`config.mk`:
```
export PLATFORM = ihp-sg13g2
export DESIGN_NAME = udm_uart_rx
export DESIGN_NICKNAME = d
export VERILOG_FILES = /design/src/rtl/udm_uart_pkg.sv /design/src/rtl/udm_sync.sv /design/src/rtl/udm_uart_rx.sv
export SDC_FILE = /design/constraint.sdc
export NUM_CORES = 1
export LEC_CHECK = 0
export ABC_AREA = 1
export BUFFER_PORTS_ARGS = -buffer_cell sg13g2_buf_2
export CAP_MARGIN = 30
export CORE_UTILIZATION = 60
export DETAILED_ROUTE_END_ITERATION = 10
export PLACE_DENSITY_LB_ADDON = 0.12
export SLEW_MARGIN = 40
export SYNTH_ARGS = -nofsm -noshare
export SYNTH_HDL_FRONTEND = slang
export SYNTH_SLANG_ARGS = --single-unit
```
`constraint.sdc`:
```
create_clock -name clk_i -period 2.7 [get_ports clk_i]
set_input_delay 0.135 -clock clk_i [delete_from_list [all_inputs] [get_ports clk_i]]
set_output_delay 0.135 -clock clk_i [all_outputs]
set_load 0.01 [all_outputs]
```
`src/rtl/udm_uart_pkg.sv`:
```
// Shared UART definitions for the UDM receive path and the future transmit path.
package udm_uart_pkg;

  localparam int DATA_BITS = 8;
  localparam int MIN_DIV   = 2;

  typedef enum logic [2:0] {
    IDLE,
    START,
    DATA,
    PARITY,
    STOP,
    BREAK
  } uart_state_e;

endpackage

```
`src/rtl/udm_sync.sv`:
```
// Flop-chain synchronizer for an asynchronous single-bit input; reset value is configurable.
module udm_sync #(
  parameter int   STAGES  = 2,
  parameter logic RST_VAL = 1'b1
) (
  input  logic clk_i,
  input  logic rst_i,
  input  logic d_i,
  output logic q_o
);

  logic [STAGES-1:0] chain_q;

  always_ff @(posedge clk_i) begin
    if (rst_i) chain_q <= {STAGES{RST_VAL}};
    else       chain_q <= {chain_q[STAGES-2:0], d_i};
  end

  assign q_o = chain_q[STAGES-1];

endmodule

```
`src/rtl/udm_uart_rx.sv`:
```
// UDM UART receiver: synchronizes rx, deframes 8-bit characters (optional parity) and
// presents each byte through a one-entry valid/ready buffer.
//   state  | meaning
//   IDLE   | line idle, waiting for a falling edge on rx_s
//   START  | timing to mid start bit; high there means glitch, drop back to IDLE
//   DATA   | sampling 8 data bits, LSB first
//   PARITY | sampling parity bit and latching mismatch
//   STOP   | sampling stop bit; push byte or flag an error
//   BREAK  | stop bit was low; wait for the line to return high
module udm_uart_rx
  import udm_uart_pkg::*;
#(
  parameter int DIV_W       = 32,
  parameter int SYNC_STAGES = 2
) (
  input  logic             clk_i,
  input  logic             rst_i,
  input  logic             rx_i,
  input  logic [DIV_W-1:0] divider_i,
  input  logic             parity_en_i,
  input  logic             parity_odd_i,
  output logic [7:0]       data_o,
  output logic             valid_o,
  input  logic             ready_i,
  output logic             frame_err_o,
  output logic             parity_err_o,
  output logic             overrun_o,
  output logic             busy_o
);

  logic                 rx_s;
  uart_state_e          state_q, state_d;
  logic [DIV_W-1:0]     div_q, cnt_q, div_eff;
  logic [2:0]           bit_q;
  logic [DATA_BITS-1:0] shift_q;
  logic                 par_err_q;
  logic                 tick;
  logic                 push, frame_err_set, parity_err_set;

  udm_sync #(.STAGES(SYNC_STAGES), .RST_VAL(1'b1)) u_sync (
    .clk_i (clk_i),
    .rst_i (rst_i),
    .d_i   (rx_i),
    .q_o   (rx_s)
  );

  assign div_eff = (divider_i < DIV_W'(MIN_DIV)) ? DIV_W'(MIN_DIV) : divider_i;
  assign tick    = (cnt_q == '0);

  always_ff @(posedge clk_i) begin
    if (rst_i) state_q <= IDLE;
    else       state_q <= state_d;
  end

  always_comb begin
    state_d = state_q;
    case (state_q)
      IDLE:    if (!rx_s) state_d = START;
      START:   if (tick) state_d = rx_s ? IDLE : DATA;
      DATA:    if (tick && bit_q == 3'(DATA_BITS-1)) state_d = parity_en_i ? PARITY : STOP;
      PARITY:  if (tick) state_d = STOP;
      STOP:    if (tick) state_d = rx_s ? IDLE : BREAK;
      BREAK:   if (rx_s) state_d = IDLE;
      default: state_d = IDLE;
    endcase
  end

  // Frame error wins over parity error, so at most one flag fires per frame.
  always_comb begin
    push           = 1'b0;
    frame_err_set  = 1'b0;
    parity_err_set = 1'b0;
    if (state_q == STOP && tick) begin
      if (!rx_s)          frame_err_set  = 1'b1;
      else if (par_err_q) parity_err_set = 1'b1;
      else                push           = 1'b1;
    end
  end

  assign busy_o = (state_q != IDLE);

  // First sample lands half a bit after the start edge, then every full bit period.
  always_ff @(posedge clk_i) begin
    if (rst_i) begin
      div_q     <= '0;
      cnt_q     <= '0;
      bit_q     <= '0;
      shift_q   <= '0;
      par_err_q <= 1'b0;
    end else begin
      case (state_q)
        IDLE: begin
          if (!rx_s) begin
            div_q     <= div_eff;
            cnt_q     <= (div_eff >> 1) - DIV_W'(1);
            bit_q     <= '0;
            par_err_q <= 1'b0;
          end
        end
        START, DATA, PARITY, STOP: begin
          cnt_q <= tick ? div_q - DIV_W'(1) : cnt_q - DIV_W'(1);
          if (tick && state_q == DATA) begin
            shift_q <= {rx_s, shift_q[DATA_BITS-1:1]};
            bit_q   <= bit_q + 3'd1;
          end
          if (tick && state_q == PARITY)
            par_err_q <= (rx_s != (^shift_q ^ parity_odd_i));
        end
        default: ;
      endcase
    end
  end

  always_ff @(posedge clk_i) begin
    if (rst_i) begin
      data_o       <= '0;
      valid_o      <= 1'b0;
      frame_err_o  <= 1'b0;
      parity_err_o <= 1'b0;
      overrun_o    <= 1'b0;
    end else begin
      frame_err_o  <= frame_err_set;
      parity_err_o <= parity_err_set;
      overrun_o    <= push && valid_o && !ready_i;
      if (push && (!valid_o || ready_i)) begin
        data_o  <= shift_q;
        valid_o <= 1'b1;
      end else if (valid_o && ready_i) begin
        valid_o <= 1'b0;
      end
    end
  end

endmodule

```
# After elaboration in Yosys (flattened, before gate mapping)
# Cells that the tools add are included.
[totals]
reg_bits = 93
latch_bits = 0
ram_bits = 0
mem_bits_ro = 0
input_bits = 38
out_inout_bits = 13
word_cells = 88
memories = 0
[classes]
n_addsub = 4
multipliers = 0
div = 0
n_lt_le_gt_ge = 1
eq_ne = 15
shift = 0
n_mux = 27
bitwise = 3
reduce_logical = 26
[ops]
columns = ["operator", "count"]
rows = [
  ["$mux 32", 3],
  ["$pmux 32 s2", 1],
  ["$sub 32x1->32 const B", 2],
  ["$logic_not 32->1", 1],
  ["$lt 32x2->1 const B", 1],
  ["$sub 31x1->32 const B", 1],
  ["$mux 3", 10],
  ["$pmux 3 s6", 1],
  ["$ne 2x2->1 const B", 7],
  ["$eq 3x3->1 const B", 3],
  ["$mux 1", 9],
  ["$logic_and 1x1->1", 8],
  ["$reduce_xor 8->1", 1],
  ["$eq 3x2->1 const B", 2],
  ["$pmux 3 s2", 1],
  ["$reduce_and 2->1", 3],
  ["$reduce_and 3->1", 2],
  ["$reduce_and 6->1", 1],
  ["$reduce_bool 2->1", 2],
  ["$reduce_or 4->1", 1],
  ["$add 3x1->3 const B", 1],
  ["$eq 3x1->1 const B", 1],
  ["$logic_not 3->1", 1],
  ["$reduce_bool 3->1", 1],
  ["10 further kinds", 12],
]

# Logic depth before layout (Yosys ltp)
# Gate-level depths: netlist of the first run.
[depth]
ltp_word = 5
depth_mapped = 20

# Cells and area by module
# Synthesis of the first run repeated with hierarchy kept, for this count alone.
[hier_totals]
hier_cells = 669
hier_area_um2 = 9441.1
[modules_own_cells]
columns = ["mod", "instances", "cells_per_inst", "area_each_um2", "seq_area_each_um2"]
rows = [
  ["udm_uart_rx", 1, 661, 9288.7, 4458.0],
  ["udm_sync", 1, 8, 152.4, 98.0],
]

# Worst setup path before layout of the first run
# Ideal clock, no wire load.
[synth_timing]
path_type = "reg2reg"
from = "register state_q[0]"
to = "register cnt_q[30]"
setup_ns = 0.118
arrival_time_ns = 2.192
required_ns = 2.582
path_slack_ns = 0.389
path_stages_with_launch = 17
n_path_buf = 1
period_less_slack_ns = 2.311
path_cell_list = "dfrbpq_1 -> o21ai_1 -> nand2_2 -> inv_8 -> buf_16 -> a22oi_1 -> nor3_2 -> nand4_1 -> nor3_2 -> nand3_1 -> nor3_2 -> nand3_1 -> nor3_2 -> nand2_2 -> nand2_1 -> nor2b_2 -> nor2b_2"
[synth_via]
elab_chain_cells = 4
elab_cells_between_ends = 10
cone_classes = "eq/ne: 5; mux: 1; reduce/logical: 4"
[synth_rtl]
columns = ["element", "line", "source"]
rows = [
  ["start: declaration", "udm_uart_rx.sv:32", "uart_state_e state_q, state_d;"],
  ["start signal: assignment", "udm_uart_rx.sv:52", "else state_q <= state_d;"],
  ["$eq 3x3->1, or another cell as far along", "udm_uart_rx.sv:91", "case (state_q)"],
  ["$reduce_or 4->1", "udm_uart_rx.sv:91", ""],
  ["$reduce_bool 2->1 (no line)", "-", ""],
  ["$reduce_and 2->1 (no line)", "-", ""],
  ["end signal: assignment", "udm_uart_rx.sv:95", "cnt_q <= (div_eff >> 1) - DIV_W'(1);"],
  ["end signal: assignment", "udm_uart_rx.sv:101", "cnt_q <= tick ? div_q - DIV_W'(1) : cnt_q - DIV_W'(1);"],
  ["end: declaration", "udm_uart_rx.sv:33", "logic [DIV_W-1:0] div_q, cnt_q, div_eff;"],
]
# Parallel ways exist; a longest one is shown, timed or not.
# A chain may end at the register's enable or synchronous reset.

# Worst setup path in the final report of the first run
# Same ends and word-level chain as after synthesis.

==> results.json, run 1 <==
{
  "run_status": "finished with violations",
  "violations": "fanout limit",
  "endpoint_kind": "register",
  "finalWorstSetupSlack_ps": 151,
  "cpMaxStageDelayCell": "dfrbpq_1",
  "maxCapViolations": 0,
  "cts.clk_slew.worst_paths_ps": 40,
  "hold_violations": 0,
  "finalSetupViolations": 0,
  "drv_fanout": 1,
  "pwr-share-seq_pct": 46.5,
  "drtIter0Drc": 285,
  "via_per_inst": 5.60,
  "cp_common_cell": "nand2_2",
  "yosysSeqAreaShare_pct": 48.2,
  "p_int_w": 0.00346,
  "place.gp.congestion": 0.475,
  "die_x_um": 161,
  "antenna_cells": 0,
  "switchingPower_w": 0.00171,
  "drc": 0,
  "min_from": "divider_i[17]",
  "syn-cell-area_sq_um": 9460,
  "synth.avg_cell_area_sq_um": 14.1,
  "dp_slack_ps": 62.8,
  "arrival_ps": 2770,
  "p_leak_nw": 272,
  "grt_pass1_vias": 4960,
  "portBuffers": 50,
  "synthCells": 671,
  "rows": 32,
  "htree_levels": 4,
  "dr_total_vias": 5003,
  "tns_ps": 0,
  "antenna_found_initial": 0,
  "clock_tree.buffer_depth": 2,
  "crit_start": "state_q[0]",
  "area_delta_synth_final_pct": 23.8,
  "die-height_um": 161,
  "clock.fmax_mhz": 392,
  "cp-start-kind": "register",
  "swShare_pct": 33.1,
  "n_tap_cell": 0,
  "p_per_area_nw_per_um2": 442,
  "relSlewSlack_pct": 77.9,
  "core_sq_um": 15200,
  "ant_nets": 0,
  "holdWs_ps": 12.8,
  "ys_ff_latch": 93,
  "io_pins": 51,
  "die-area_sq_um": 25800,
  "grtUsageTotal_pct": 9.34,
  "grt-ovfl-total": 0,
  "grt_start_max_net_pins": 17,
  "clock_skew_ps": 6.95,
  "slew_viol_final": 0,
  "layout-drive-gt1-share_pct": 10.2,
  "placed_area_sq_um": 10700,
  "r2r-start": "state_q[0]",
  "insertion_delay_ps": 340,
  "final_area_sq_um": 11700,
  "clkPwrFrac_pct": 15.1,
  "cts.sinks": 93,
  "cts-root-buf": "buf_4",
  "synth_warnings": 1,
  "numCtsBuffers": 17,
  "cts_tree": "done",
  "path_class": "register to register",
  "pwr-share-comb_pct": 38.3,
  "grt_pass1_wl_um": 29100,
  "holdCritPathClass": "input port to register",
  "finalCritPeriodShare_pct": 94.4,
  "nNetsFinal": 930,
  "period_minus_slack_ps": 2550,
  "required_ps": 2920,
  "initial_utilization_pct": 62.4,
  "crit_chain": "nor2_2 > nand2_2 > nand2_2 > inv_8 > buf_1 > nor2_1 > nand2_1 > nand2_2 > nand2_2 > nor3_2 > nand4_1 > buf_2 > nor3_2 > nand3_1 > nor3_2 > nand3_1 > buf_4 > nor3_2 > nand2_2 > nand2_1 > nor2b_2 > nor2b_2",
  "routedWlPerCell_um": 19.6,
  "dpl.hpwl_um": 13600,
  "routed_wl_um": 17500,
  "max_stage_delay_ps": 220,
  "worstMarginPinSlew_ps": 554,
  "critPathMaxFanout": 7,
  "ys_types": 26,
  "peakVddDrop_mv": 8.81,
  "first_pass_iters": 4
}
-- power groups by stage --
stage	logic, W	clock network, W	registers, W
after floorplan	0.00150	0	0.00238
after global placement	0.00183	0	0.00242
after detailed placement	0.00189	0	0.00243
after CTS	0.00193	0.000801	0.00241
after global routing	0.00221	0.000848	0.00243
final	0.00198	0.000784	0.00241
-- layout by cell type (no fill, tap or decap), drive strengths merged --
| master | n |
|---|---|
| buf | 130 |
| dfrbpq | 93 |
| nor3 | 19 |
| nor2b | 7 |
| nor2 | 104 |
| dlygate4sd3 | 32 |
| inv | 75 |
| nand2b | 12 |
| nor4 | 1 |
| nand3 | 5 |
| a21oi | 97 |
| tiehi | 93 |
| and3 | 2 |
| o21ai | 92 |
| nand2 | 75 |
| nand3b | 1 |
| nand4 | 4 |
| xnor2 | 16 |
| a221oi | 2 |
| xor2 | 7 |
| a22oi | 26 |
-- cells by family after synthesis --
group,after synthesis,synth area share [%]
simple gates,230,19.4
compound gates,217,21.4
xor+xnor,23,3.53
buf+inv,107,7.37
flops,93,48.2
other cells,1,0.0767
-- metrics by stage --
| step | total power [W] | utilization [%] | std cells |
|---|---|---|---|
| floorplan | 0.00389 | - | 763 |
| global placement | 0.00425 | 70.8 | 837 |
| detailed placement | 0.00432 | 70.8 | 837 |
| CTS | 0.00514 | 76.7 | 887 |
| global route | 0.00549 | 77.3 | 893 |
| finish | 0.00518 | 77.3 | 893 |
-- cell usage after synthesis (all sizes together) --
library cell | n | area (sq um)
nor2 | 104 | 758
a21oi | 97 | 880
dfrbpq | 93 | 4560
o21ai | 92 | 835
nand2 | 75 | 562
inv | 72 | 405
buf | 35 | 292
a22oi | 26 | 282
nor3 | 19 | 201
xnor2 | 16 | 232
nand2b | 12 | 109
nor2b | 7 | 70.8
xor2 | 7 | 102
nand3 | 5 | 45.4
nand4 | 4 | 43.5
a221oi | 2 | 29.0
and3 | 2 | 25.4
nand3b | 1 | 12.7
nor4 | 1 | 10.9
tiehi | 1 | 7.26
-- layer usage --
layer   vias up  GRT usage, %  wire, um
Metal1     2650             -         -
Metal2     2187          24.1      9440
Metal3      162          14.0      7270
Metal4        4         0.596       791
Metal5        -             0        17
-- flip-flops by register name, summed over array words and instances, names as in the netlist --
register        flops
shift_q             8
parity_err_o        1
bit_q               3
frame_err_o         1
data_o              8
valid_o             1
par_err_q           1
cnt_q              32
state_q             3
overrun_o           1
div_q              32
u_sync.chain_q      2
-- final cells by class --
class                           count  area [sq um]
Sequential cell                    93          4560
Multi-Input combinational cell    470          4210
Fill cell                         716          3450
Timing Repair Buffer              145          1460
Tie cell                           93           675
Inverter                           72           405
Clock buffer                       17           392
Clock inverter                      3          16.3
-- worst max-delay path, delay by kind of cell (launching register included) --
| kind | cells | cell delay [ps] |
|---|---|---|
| simple gates | 18 | 1850 |
| buf+inv | 4 | 370 |
| flops | 1 | 220 |
-- path summary, 6_finish.rpt --
check                            to  slack, ps  depth (start not counted)
hold reg to reg   u_sync.chain_q[1]        280                          1
setup / recovery          cnt_q[30]        150                         22
setup reg to reg          cnt_q[30]        150                         22
hold / removal            div_q[17]         10                          3
-- repair_timing --
action,CTS,global route
gates resized for setup,0,3
hold endpoints to repair,31,2
setup buffers,0,4
setup endpoints to repair,0,8
hold buffers,30,2
Power figures use the tool's default switching activity.
==> run 2, diff against run 1 <==
--- a/config.mk
+++ b/config.mk
@@ -11,6 +11,7 @@
 export CORE_UTILIZATION = 60
 export DETAILED_ROUTE_END_ITERATION = 10
 export PLACE_DENSITY_LB_ADDON = 0.12
+export RECOVER_POWER = 50
 export SLEW_MARGIN = 40
 export SYNTH_ARGS = -nofsm -noshare
 export SYNTH_HDL_FRONTEND = slang
==> results.json, run 2 (synthesized netlist as in run 1, its figures left out) <==
{
  "finalCritPeriodShare_pct": 94.6,
  "antenna_cells": 0,
  "r2r-start": "state_q[0]",
  "p_leak_nw": 272,
  "cp_common_cell": "nand2_2",
  "cpMaxStageDelayCell": "dfrbpq_1",
  "peakVddDrop_mv": 8.81,
  "area_delta_synth_final_pct": 23.4,
  "final_area_sq_um": 11700,
  "dr_total_vias": 5017,
  "arrival_ps": 2780,
  "cts.sinks": 93,
  "numCtsBuffers": 17,
  "instances_no_fill": 893,
  "crit_chain": "nor2_2 > nand2_2 > nand2_2 > inv_8 > buf_1 > nor2_1 > nand2_1 > nand2_2 > nand2_2 > nor3_2 > nand4_1 > buf_2 > nor3_2 > nand3_1 > nor3_2 > nand3_1 > buf_4 > nor3_2 > nand2_2 > nand2_1 > nor2b_2 > nor2b_2",
  "core_sq_um": 15200,
  "finalSetupViolations": 0,
  "routedWlPerCell_um": 19.6,
  "clock_tree.buffer_depth": 2,
  "numPlacedInstances": 837,
  "drtIter0Drc": 266,
  "period_minus_slack_ps": 2560,
  "htree_levels": 4,
  "holdPathEnd": "div_q[17]",
  "hold_violations": 0,
  "layout-drive-gt1-share_pct": 8.06,
  "clock_skew_ps": 6.92,
  "ff2ff_path_depth": 22,
  "ant_nets": 0,
  "portBuffers": 50,
  "routed_wl_um": 17500,
  "cts.clk_slew.worst_paths_ps": 40,
  "fill_cells": 725,
  "regArea_sq_um": 4560,
  "tns_ps": 0,
  "path_class": "register to register",
  "violations": "fanout limit",
  "cts_tree": "done",
  "final_common_cell": "nor2_1",
  "r2r_slack_ps": 140,
  "maxCapViolations": 0,
  "cts-root-buf": "buf_4",
  "grt_pass1_wl_um": 29100,
  "required_ps": 2920,
  "via_per_inst": 5.62,
  "grtUsageTotal_pct": 9.34,
  "io_pins": 51,
  "dpl.hpwl_um": 13600,
  "p_per_area_nw_per_um2": 443,
  "placed_area_sq_um": 10700,
  "grt_start_max_net_pins": 17,
  "die_x_um": 161,
  "critPathMaxFanout": 7,
  "drv_fanout": 1,
  "nNetsFinal": 930,
  "place.gp.congestion": 0.475,
  "most-common-layout-cells": "103 x nor2_1, 97 x a21oi_1, 93 x dfrbpq_1, 93 x tiehi, 92 x o21ai_1",
  "hold_depth": 3,
  "initial_utilization_pct": 62.4,
  "die-height_um": 161,
  "grt_pass1_vias": 4960,
  "run_status": "finished with violations",
  "clock.fmax_mhz": 391,
  "cp-start-kind": "register",
  "first_pass_iters": 4,
  "insertion_delay_ps": 340,
  "multi_input_area_sq_um": 4210,
  "max_stage_delay_ps": 220,
  "drc": 0,
  "reg.largest.list": "cnt_q: 32 flops, div_q: 32 flops",
  "slew_viol_final": 0,
  "n_tap_cell": 0,
  "endpoint_kind": "register",
  "power.total_w": 0.00517,
  "timing.rr.end": "cnt_q[30]",
  "die-area_sq_um": 25800,
  "rows": 32,
  "worstMarginPinSlew_ps": 540,
  "grt-ovfl-total": 0,
  "antenna_found_initial": 0,
  "holdCritPathClass": "input port to register",
  "min_from": "divider_i[17]",
  "relSlewSlack_pct": 78.4
}
[run 2: cell types whose count changed in the layout (fill, tap and decap cells not counted)]
cell,delta
buf_1,+19
buf_2,-19
[run 2: metrics by stage]
step / worst slack, ps / hold WS (ps) / util [%]
after floorplan: 389 / 232 / -
after CTS: 21.0 / 0.228 / 76.7
after detailed placement: 62.8 / 273 / 70.8
after global placement: 231 / 265 / 70.8
final: 145 / 12.9 / 77.0
after global routing: -96.3 / 0.809 / 77.0
[run 2: metal layers]
layer | track usage, % | vias up | wire length [um]
Metal4 | 0.596 | 2 | 791
Metal3 | 14.0 | 159 | 7330
Metal1 | - | 2651 | -
Metal5 | 0 | - | 1
Metal2 | 24.1 | 2205 | 9420
[run 2: worst max path at each step]
stage	startpoint	end	slack (ps)
after CTS	state_q[0]	cnt_q[30]	20
after global routing	state_q[0]	cnt_q[30]	-100
after detailed placement	state_q[0]	cnt_q[30]	60
after floorplan	state_q[0]	cnt_q[30]	390
after global placement	divider_i[18]	cnt_q[30]	230
final	state_q[0]	cnt_q[30]	140
[run 2: report_power, final]
part	internal, W	total [W]	switching, W
Combinational	0.000735	0.00198	0.00125
Sequential	0.00227	0.00241	0.000137
Clock	0.000450	0.000785	0.000335
Total	0.00346	0.00517	0.00172
[run 2: critical path: cells and delay by family, from the launching register on]
family	cells	cell delay (ps)
buf+inv	4	370
flops	1	220
simple gates	18	1850
[run 2: cell type report]
class / count / share of cell area (%)
clock buffers: 17 / 3.36
clock inverters: 3 / 0.140
inverters: 72 / 3.47
multi-input cells: 470 / 36.0
flip-flops and latches: 93 / 39.0
tie cells: 93 / 5.78
repair buffers: 145 / 12.2
[run 2: what timing repair did]
item,CTS,global route
endpoints found under the hold margin,31,2
gates resized for setup,0,3
setup endpoints to repair,0,8
hold buffers,30,2
setup buffers,0,4
==> run 3, diff against run 2 <==
--- a/config.mk
+++ b/config.mk
@@ -12,6 +12,7 @@
 export DETAILED_ROUTE_END_ITERATION = 10
 export PLACE_DENSITY_LB_ADDON = 0.12
 export RECOVER_POWER = 50
+export SETUP_SLACK_MARGIN = 0.5
 export SLEW_MARGIN = 40
 export SYNTH_ARGS = -nofsm -noshare
 export SYNTH_HDL_FRONTEND = slang
==> results.json, run 3 (synthesized netlist as in run 1, its figures left out) <==
{
  "run_status": "finished with violations",
  "violations": "fanout limit",
  "holdCritPathClass": "input port to register",
  "die-height_um": 161,
  "portBuffers": 50,
  "clock_tree.buffer_depth": 2,
  "placed_area_sq_um": 10700,
  "rsz0062_at_grt": "yes",
  "worstMarginPinSlew_ps": 438,
  "grt_start_max_net_pins": 17,
  "cts.sinks": 93,
  "drc": 0,
  "initial_utilization_pct": 62.4,
  "min_from": "divider_i[4]",
  "place.gp.congestion": 0.478,
  "peakVddDrop_mv": 8.45,
  "drv_fanout": 1,
  "crit_start": "cnt_q[16]",
  "cts_tree": "done",
  "hold_violations": 0,
  "maxCapViolations": 0,
  "crit_buf_inv": 16,
  "nNetsFinal": 978,
  "io_pins": 51,
  "final_area_sq_um": 12500,
  "cpMaxStageDelayCell": "dfrbpq_2",
  "grt_pass1_vias": 5211,
  "routedWlPerCell_um": 22.5,
  "ant_nets": 0,
  "p_per_area_nw_per_um2": 476,
  "critPathMaxFanout": 4,
  "first_pass_iters": 5,
  "cp-start-kind": "register",
  "rows": 32,
  "regArea_sq_um": 4620,
  "core_sq_um": 15200,
  "via_per_inst": 5.88,
  "grt_pass1_wl_um": 31600,
  "fill_cells": 587,
  "required_ps": 2910,
  "r2r-start": "cnt_q[16]",
  "path_class": "register to register",
  "finalSetupViolations": 0,
  "r2r_slack_ps": 200,
  "relSlewSlack_pct": 82.6,
  "finalCritPeriodShare_pct": 92.4,
  "drtIter0Drc": 396,
  "dpl.hpwl_um": 14200,
  "grt-ovfl-total": 0,
  "arrival_ps": 2710,
  "grtUsageTotal_pct": 10.3,
  "layout-drive-gt1-share_pct": 18.3,
  "reg.largest.list": "cnt_q: 32 flops, div_q: 32 flops",
  "cts.clk_slew.worst_paths_ps": 40,
  "clock.fmax_mhz": 401,
  "final_common_cell": "buf_1",
  "multi_input_area_sq_um": 4430,
  "routed_wl_um": 21400,
  "clock_skew_ps": 6.56,
  "numCtsBuffers": 17,
  "dr_total_vias": 5597,
  "cts-root-buf": "buf_4",
  "area_delta_synth_final_pct": 32.0,
  "n_tap_cell": 0,
  "max_stage_delay_ps": 200,
  "slew_viol_final": 0,
  "insertion_delay_ps": 340,
  "dp_slack_ps": 97.3,
  "crit_family": "buffers and inverters",
  "htree_levels": 4,
  "antenna_cells": 0,
  "die_x_um": 161,
  "tns_ps": 0,
  "p_leak_nw": 254,
  "period_minus_slack_ps": 2500,
  "most-common-layout-cells": "121 x buf_1, 96 x a21oi_1, 93 x tiehi",
  "finalWorstSetupSlack_ps": 204,
  "antenna_found_initial": 0,
  "cp_common_cell": "buf_1",
  "die-area_sq_um": 25800,
  "endpoint_kind": "register"
}
run 3: cell count changes in the layout (fill, tap and decap cells not counted), sizes merged:
cell / change
dlygate4sd3: -1
buf: +60
run 3: worst min-delay path, stage by stage:
cell     delay [ps]
buf_2            60
inv_1            50
a21oi_1          70
run 3: final timing paths:
path              depth (start not counted)                 to
setup / recovery                         28           cnt_q[3]
hold / removal                            3           div_q[4]
setup reg to reg                         28           cnt_q[3]
hold reg to reg                           1  u_sync.chain_q[1]
run 3: repair_timing:
item / in CTS / in global routing
pin swaps: 22 / 43
resized for setup: 20 / 103
hold buffers: 31 / 0
endpoints found under the setup margin: 20 / 28
hold endpoints to repair: 32 / 0
setup buffers: 33 / 24
cloned: 0 / 0
run 3: power by group:
part	switching (W)	internal (W)
combinational	0.00156	0.00104
sequential	0.000160	0.00231
clock	0.000377	0.000497
total	0.00209	0.00385
run 3: through the flow:
stage          hold WS (ps)  power [W]  cells  util [%]
6_report               19.0    0.00594    952      82.4
3_5_place_dp            287    0.00432    833      70.6
2_1_floorplan           232    0.00389    763         -
3_3_place_gp            265    0.00424    833      70.6
4_1_cts                5.03    0.00542    928      79.2
5_1_grt                14.4    0.00626    952      82.4
run 3: final cells by class:
type                            count  share of cell area [%]
Clock buffer                       28                    3.78
Clock inverter                      3                   0.131
Inverter                           72                    3.28
Multi-Input combinational cell    470                    35.5
Sequential cell                    93                    37.0
Tie cell                           93                    5.41
Timing Repair Buffer              193                    14.9
run 3: layer usage:
layer / vias up / track usage (%) / routed length (um)
Metal5: - / 0 / 0
Metal4: 0 / 0.385 / 2190
Metal3: 336 / 14.5 / 8070
Metal2: 2502 / 28.0 / 11100
Metal1: 2759 / - / -
